--- src/rtl/tl_fc_pending_buffer_mc.sv ---
`default_nettype none
// +--------------------------------------------------------------------------+
// | Module   : tl_fc_pending_buffer_mc                                       |
// | Brief    : Per-channel TLP pending FIFOs with FC credit gating and a     |
// |            round-robin arbiter feeding one registered valid/ready stage. |
// |            Optional macro TL_FC_INFINITE_CREDIT_EN: cr_limit==0 means    |
// |            infinite credit for that channel.                             |
// | Revision : 1.0                                                           |
// +--------------------------------------------------------------------------+
module tl_fc_pending_buffer_mc #(
    parameter int DATA_WIDTH = 32,
    parameter int FIFO_DEPTH = 16,
    parameter int NUM_CH     = 3,
    parameter int CR_WIDTH   = 8,
    parameter int COST_WIDTH = 4
) (
    input  logic                                        clk,
    input  logic                                        rst,
    input  logic                                        wr_valid,
    output logic                                        wr_ready,
    input  logic [$clog2(NUM_CH)-1:0]                   wr_ch,
    input  logic [DATA_WIDTH-1:0]                       wr_data,
    input  logic [COST_WIDTH-1:0]                       wr_cost,
    input  logic [NUM_CH*CR_WIDTH-1:0]                  cr_limit,
    output logic                                        tx_valid,
    input  logic                                        tx_ready,
    output logic [DATA_WIDTH-1:0]                       tx_data,
    output logic [$clog2(NUM_CH)-1:0]                   tx_ch,
    output logic [NUM_CH*($clog2(FIFO_DEPTH)+1)-1:0]    ptlp,
    output logic [NUM_CH*CR_WIDTH-1:0]                  credit_consumed,
    output logic [NUM_CH-1:0]                           full,
    output logic [NUM_CH-1:0]                           empty
);

    localparam int CHW  = $clog2(NUM_CH);
    localparam int AW   = $clog2(FIFO_DEPTH);
    localparam int PW   = AW + 1;
    localparam int EW   = COST_WIDTH + DATA_WIDTH;
    localparam logic [CR_WIDTH-1:0] HALF = CR_WIDTH'(1 << (CR_WIDTH - 1));

    logic [EW-1:0]         mem [NUM_CH][FIFO_DEPTH];
    logic [AW-1:0]         wr_ptr [NUM_CH];
    logic [AW-1:0]         rd_ptr [NUM_CH];
    logic [PW-1:0]         cnt [NUM_CH];
    logic [CR_WIDTH-1:0]   cc [NUM_CH];
    logic [DATA_WIDTH-1:0] head_data [NUM_CH];
    logic [COST_WIDTH-1:0] head_cost [NUM_CH];
    logic [NUM_CH-1:0]     elig;
    logic [NUM_CH-1:0]     wr_hit;
    logic [NUM_CH-1:0]     pop_hit;
    logic [CHW-1:0]        rr_ptr;
    logic [CHW-1:0]        grant;
    logic                  grant_vld;
    logic                  load;
    logic                  wr_ok;
    logic                  do_pop;

    generate
        for (genvar i = 0; i < NUM_CH; i++) begin : g_ch
            logic [CR_WIDTH-1:0] limit;
            logic [CR_WIDTH-1:0] diff;

            assign limit     = cr_limit[i*CR_WIDTH +: CR_WIDTH];
            assign head_data[i] = mem[i][rd_ptr[i]][DATA_WIDTH-1:0];
            assign head_cost[i] = mem[i][rd_ptr[i]][EW-1 -: COST_WIDTH];
            // Remaining headroom after this TLP; values above half the range mean "negative".
            assign diff      = limit - cc[i] - CR_WIDTH'(head_cost[i]);
            assign full[i]   = (cnt[i] == PW'(FIFO_DEPTH));
            assign empty[i]  = (cnt[i] == '0);
            assign ptlp[i*PW +: PW]                 = cnt[i];
            assign credit_consumed[i*CR_WIDTH +: CR_WIDTH] = cc[i];
            assign wr_hit[i]  = wr_ok && (wr_ch == CHW'(i));
            assign pop_hit[i] = do_pop && (grant == CHW'(i));
`ifdef TL_FC_INFINITE_CREDIT_EN
            assign elig[i] = !empty[i] && ((limit == '0) || (diff <= HALF));
`else
            assign elig[i] = !empty[i] && (diff <= HALF);
`endif
        end
    endgenerate

    always_comb begin
        wr_ready = 1'b0;
        if (int'(wr_ch) < NUM_CH) begin
            wr_ready = !full[wr_ch];
        end
    end

    assign wr_ok  = wr_valid && wr_ready;
    assign load   = !tx_valid || tx_ready;
    assign do_pop = load && grant_vld;

    always_comb begin
        int idx;
        idx       = 0;
        grant_vld = 1'b0;
        grant     = '0;
        for (int k = 0; k < NUM_CH; k++) begin
            idx = int'(rr_ptr) + k;
            if (idx >= NUM_CH) begin
                idx = idx - NUM_CH;
            end
            if (!grant_vld && elig[idx]) begin
                grant_vld = 1'b1;
                grant     = CHW'(idx);
            end
        end
    end

    // Storage is not reset; occupancy counters alone define validity.
    always_ff @(posedge clk) begin
        for (int i = 0; i < NUM_CH; i++) begin
            if (wr_hit[i]) begin
                mem[i][wr_ptr[i]] <= {wr_cost, wr_data};
            end
        end
    end

    always_ff @(posedge clk) begin
        if (rst) begin
            for (int i = 0; i < NUM_CH; i++) begin
                wr_ptr[i] <= '0;
                rd_ptr[i] <= '0;
                cnt[i]    <= '0;
                cc[i]     <= '0;
            end
            rr_ptr   <= '0;
            tx_valid <= 1'b0;
            tx_data  <= '0;
            tx_ch    <= '0;
        end else begin
            if (load) begin
                if (grant_vld) begin
                    tx_valid <= 1'b1;
                    tx_data  <= head_data[grant];
                    tx_ch    <= grant;
                    rr_ptr   <= (grant == CHW'(NUM_CH - 1)) ? '0 : grant + 1'b1;
                end else begin
                    tx_valid <= 1'b0;
                end
            end
            for (int i = 0; i < NUM_CH; i++) begin
                if (wr_hit[i]) begin
                    wr_ptr[i] <= wr_ptr[i] + 1'b1;
                end
                if (pop_hit[i]) begin
                    rd_ptr[i] <= rd_ptr[i] + 1'b1;
                    cc[i]     <= cc[i] + CR_WIDTH'(head_cost[i]);
                end
                cnt[i] <= cnt[i] + PW'(wr_hit[i]) - PW'(pop_hit[i]);
            end
        end
    end

endmodule
`default_nettype wire

--- config.mk ---
export PLATFORM = ihp-sg13g2
export DESIGN_NAME = tl_fc_pending_buffer_mc
export DESIGN_NICKNAME = d
export VERILOG_FILES = /design/src/rtl/tl_fc_pending_buffer_mc.sv
export SDC_FILE = /design/constraint.sdc
export NUM_CORES = 2
export LEC_CHECK = 0
export BUFFER_PORTS_ARGS = -buffer_cell sg13g2_buf_2
export CORE_MARGIN = 25
export CORE_UTILIZATION = 39
export CTS_BUF_LIST = sg13g2_buf_8
export DETAILED_ROUTE_END_ITERATION = 8
export GPL_ROUTABILITY_DRIVEN = 0
export MAX_ROUTING_LAYER = Metal4
export SYNTH_ARGS = -nofsm -noshare
export SYNTH_HDL_FRONTEND = slang
export SYNTH_SLANG_ARGS = --single-unit
--- constraint.sdc ---
create_clock -name clk -period 4.3 [get_ports clk]
set_clock_uncertainty 0.05 [all_clocks]
set_input_delay 0.645 -clock clk [delete_from_list [all_inputs] [get_ports clk]]
set_output_delay 0.645 -clock clk [all_outputs]
set_load 0.05 [all_outputs]
==> flow_summary.toml <==
[pwr]
switching_power_mw = 8.82
pwr-share-seq = 0.570
intPower_mw = 34.6
cellPowerDensity_nw_per_um2 = 242
comb_power_share = 0.191
clockPowerShare = 0.239
p_sw_frac = 0.203
p_leak_nw = 14800
vdd_drop_max_uv = 4670

[run_status]
violations = "max-fanout violations"
status = "finished, violations left"

[cells_and_area]
area_delta_synth_final_pct = 14.7
fin_area_sq_um = 179000
fin_cells = 8190
nets = 8222
drive_gt1_frac = 0.0767

[yosys]
synth_top_cell_by_area = "dfrbpq_1"
synth_flop_cell = "dfrbpq_1"
synth_warnings = 3
muxShareOfSynthArea = 0.336
syn_inst = 5737
synth.distinct_cells = 39
synth_compound_area_frac = 0.0145
yosys_register_bits = 1827
yosys.area_share.simple = 0.0277
synth_comb_area_leader = "multiplexers"
synth_area_leaders = "dfrbpq_1, mux2_1, mux4_1"
yosysTopAreaCellShare = 0.572
syn_area_per_cell_sq_um = 27.3
syn_area_sq_um = 156000
synth-xor-area-share = 0.00854
seq_area_frac_synth = 0.572

[critical_path]
path_max_fanout = 8
r2r.worst_path.cells = 24
required_ps = 4650
worstSetupPathType = "flop to flop"
reg2reg_from = "rd_ptr[0][6]"
cp.arrival_ps = 4350
worst_setup_path_end_kind = "flop"
r2r_end = "tx_data[16]"
ff2ff_setup_slack_ps = 290
critPathLaunchType = "flop"

[timing]
min_period_over_period = 0.932
setup_violations = 0
drv_fanout = 1
rsz0062_at_grt = "false"
max_freq_mhz = 250
maxSlewHeadroom = 0.603
worst_pin_slew_ps = 995
slew_violations = 0
final_hold_viol_count = 0
period_needed_ps = 4010

[clocking]
clk_pin_slew_ps = 30
cts-htree-levels = 6
cts.sinks = 1827
root_buffer = "buf_8"
cts_buffers = 311
hold_buffers = 0
cts_max_path_buffers = 4
clk_latency_ps = 530
cts_tree = "built"

[worst_hold_path]
hold_depth = 2
hp-class = "flop to flop"
min_to = "tx_data[0]"
hold_start = "tx_data[0]"

[route]
drtAntennaViolNets = 0
via_count = 49678
first_pass_iters = 6
wl_per_cell_um = 37.8
drt_iter0_markers = 1970
via_per_inst = 6.07
wl_um = 310000
drc = 0

[global_route]
grt.overflow.total = 0
grt_pass1_vias = 55534
grt_start_max_net_pins = 17
antenna_found_initial = 5
grt_pass1_wl_um = 453000
gr-usage-all-layers = 0.115

[floorplan]
dieArea_sq_um = 467000
die_x_um = 683
die_h_um = 683
ios = 147
start_util = 0.392
num_rows = 167
core_sq_um = 399000
tap_cells = 0

[place]
port_buffers = 146
dp.cells = 7832
dp_hpwl_um = 234000
postPlaceCellArea_sq_um = 171000

[flow_run]
maxCapViolations = 0
==> flip-flops by register name, summed over array words and instances, names as in the netlist <==
register	count
mem	1728
tx_data	32
cc	24
cnt	15
rd_ptr	12
wr_ptr	12
tx_ch	2
rr_ptr	1
tx_valid	1
==> cells in the final DEF (no fill, tap or decap), types with 9 or more instances in the layout <==
| cell | count |
|---|---|
| a21o_1 | 17 |
| a21oi_1 | 45 |
| a221oi_1 | 22 |
| a22oi_1 | 32 |
| and2_1 | 19 |
| and3_1 | 9 |
| buf_1 | 713 |
| buf_2 | 226 |
| buf_4 | 13 |
| buf_8 | 349 |
| dfrbpq_1 | 1827 |
| inv_1 | 94 |
| mux2_1 | 1796 |
| mux4_1 | 523 |
| nand2_1 | 107 |
| nand2_2 | 22 |
| nand2b_1 | 37 |
| nand3_1 | 33 |
| nand3b_1 | 11 |
| nand4_1 | 16 |
| nor2_1 | 143 |
| nor2b_1 | 30 |
| nor3_1 | 28 |
| o21ai_1 | 102 |
| or2_1 | 15 |
| tiehi | 1827 |
| xnor2_1 | 51 |
| xor2_1 | 41 |
==> Yosys cell counts, types with 37 or more instances <==
cell	count
mux4_1	523
a21oi_1	45
o21ai_1	102
nor2_1	143
nand2_1	107
inv_1	93
nand2b_1	37
buf_2	37
xor2_1	41
xnor2_1	51
dfrbpq_1	1827
mux2_1	1796
buf_1	593
==> metal layers <==
metal / vias to the layer above / routed length (um) / part of all wire / GRT usage
Metal1: 25947 / - / - / -
Metal2: 23320 / 156000 / 0.50 / 0.187
Metal3: 411 / 151000 / 0.49 / 0.150
Metal4: 0 / 2520 / 0.0081 / 0.000639
Metal5: - / 0 / 0 / -
==> power groups by stage <==
stage	logic (mW)	clock network [mW]	registers, mW
global placement	8.13	0	25.0
floorplan	6.74	0	25.0
detailed placement	8.19	0	25.0
finish	8.31	10.4	24.7
global route	8.82	11.0	24.8
CTS	8.24	10.4	24.8
==> critical path: stages (launching register included) <==
cell      delay, ps
dfrbpq_1        350
buf_2           230
buf_1           210
mux4_1          180
mux2_1          120
mux2_1          190
nand2b_1        120
a21o_1          160
a22oi_1         210
o21ai_1         150
a221oi_1        170
or4_1           140
a221oi_1        100
buf_8           120
buf_1            80
a21oi_1          70
nand4_1         230
nor3_2          160
buf_8           120
buf_2           140
buf_1           160
buf_1           180
a22oi_1          90
o21ai_1          70
o21ai_1          80
==> final cells by class <==
cell class / instances / area (sq um)
fillers: 22009 / 220000
flip-flops and latches: 1827 / 89500
multi-input cells: 3131 / 60500
tie cells: 1827 / 13300
clock buffers: 337 / 7950
repair buffers: 964 / 7700
inverters: 94 / 513
clock inverters: 4 / 41.7
diodes: 6 / 32.7
==> worst max-delay path by stage <==
stage / start / end / cells past startpoint
after global placement: rd_ptr[0][6] / tx_data[12] / 18
after detailed placement: rd_ptr[0][6] / tx_data[26] / 18
after global routing: rd_ptr[0][2] / rd_ptr[0][11] / 18
final: rd_ptr[0][6] / tx_data[16] / 24
after CTS: rd_ptr[0][6] / tx_data[16] / 23
after floorplan: rd_ptr[0][10] / tx_data[12] / 25
==> repair_timing <==
action / in CTS / in global routing
setup buffers: 2 / 9
setup endpoints to repair: 23 / 48
hold endpoints to repair: 0 / 0
cloned: 0 / 0
pin swaps: 1 / 4
gates resized for setup: 0 / 2
==> per-stage QoR <==
stage	total power [mW]	setup WS, ps	hold slack [ps]	utilization	TNS [ps]
after floorplan	31.7	1270	249	-	0
after global placement	33.1	-4.96	241	0.429	-13.2
after detailed placement	33.2	-90.1	231	0.429	-1150
after CTS	43.4	85.2	180	0.449	0
after global routing	44.7	7.61	144	0.449	0
final	43.4	292	240	0.449	0
==> cells by family (layout without fill, tap and decap cells) <==
kind of cell / Yosys count / count (layout)
buffers and inverters: 778 / 1399
xor gates and xnor gates: 92 / 92
DFF: 1827 / 1827
and+or+nand+nor: 498 / 498
muxes: 2319 / 2319
AOI/OAI and AO/OA: 222 / 222
other: 1 / 1833
Power figures use the tool's default switching activity.
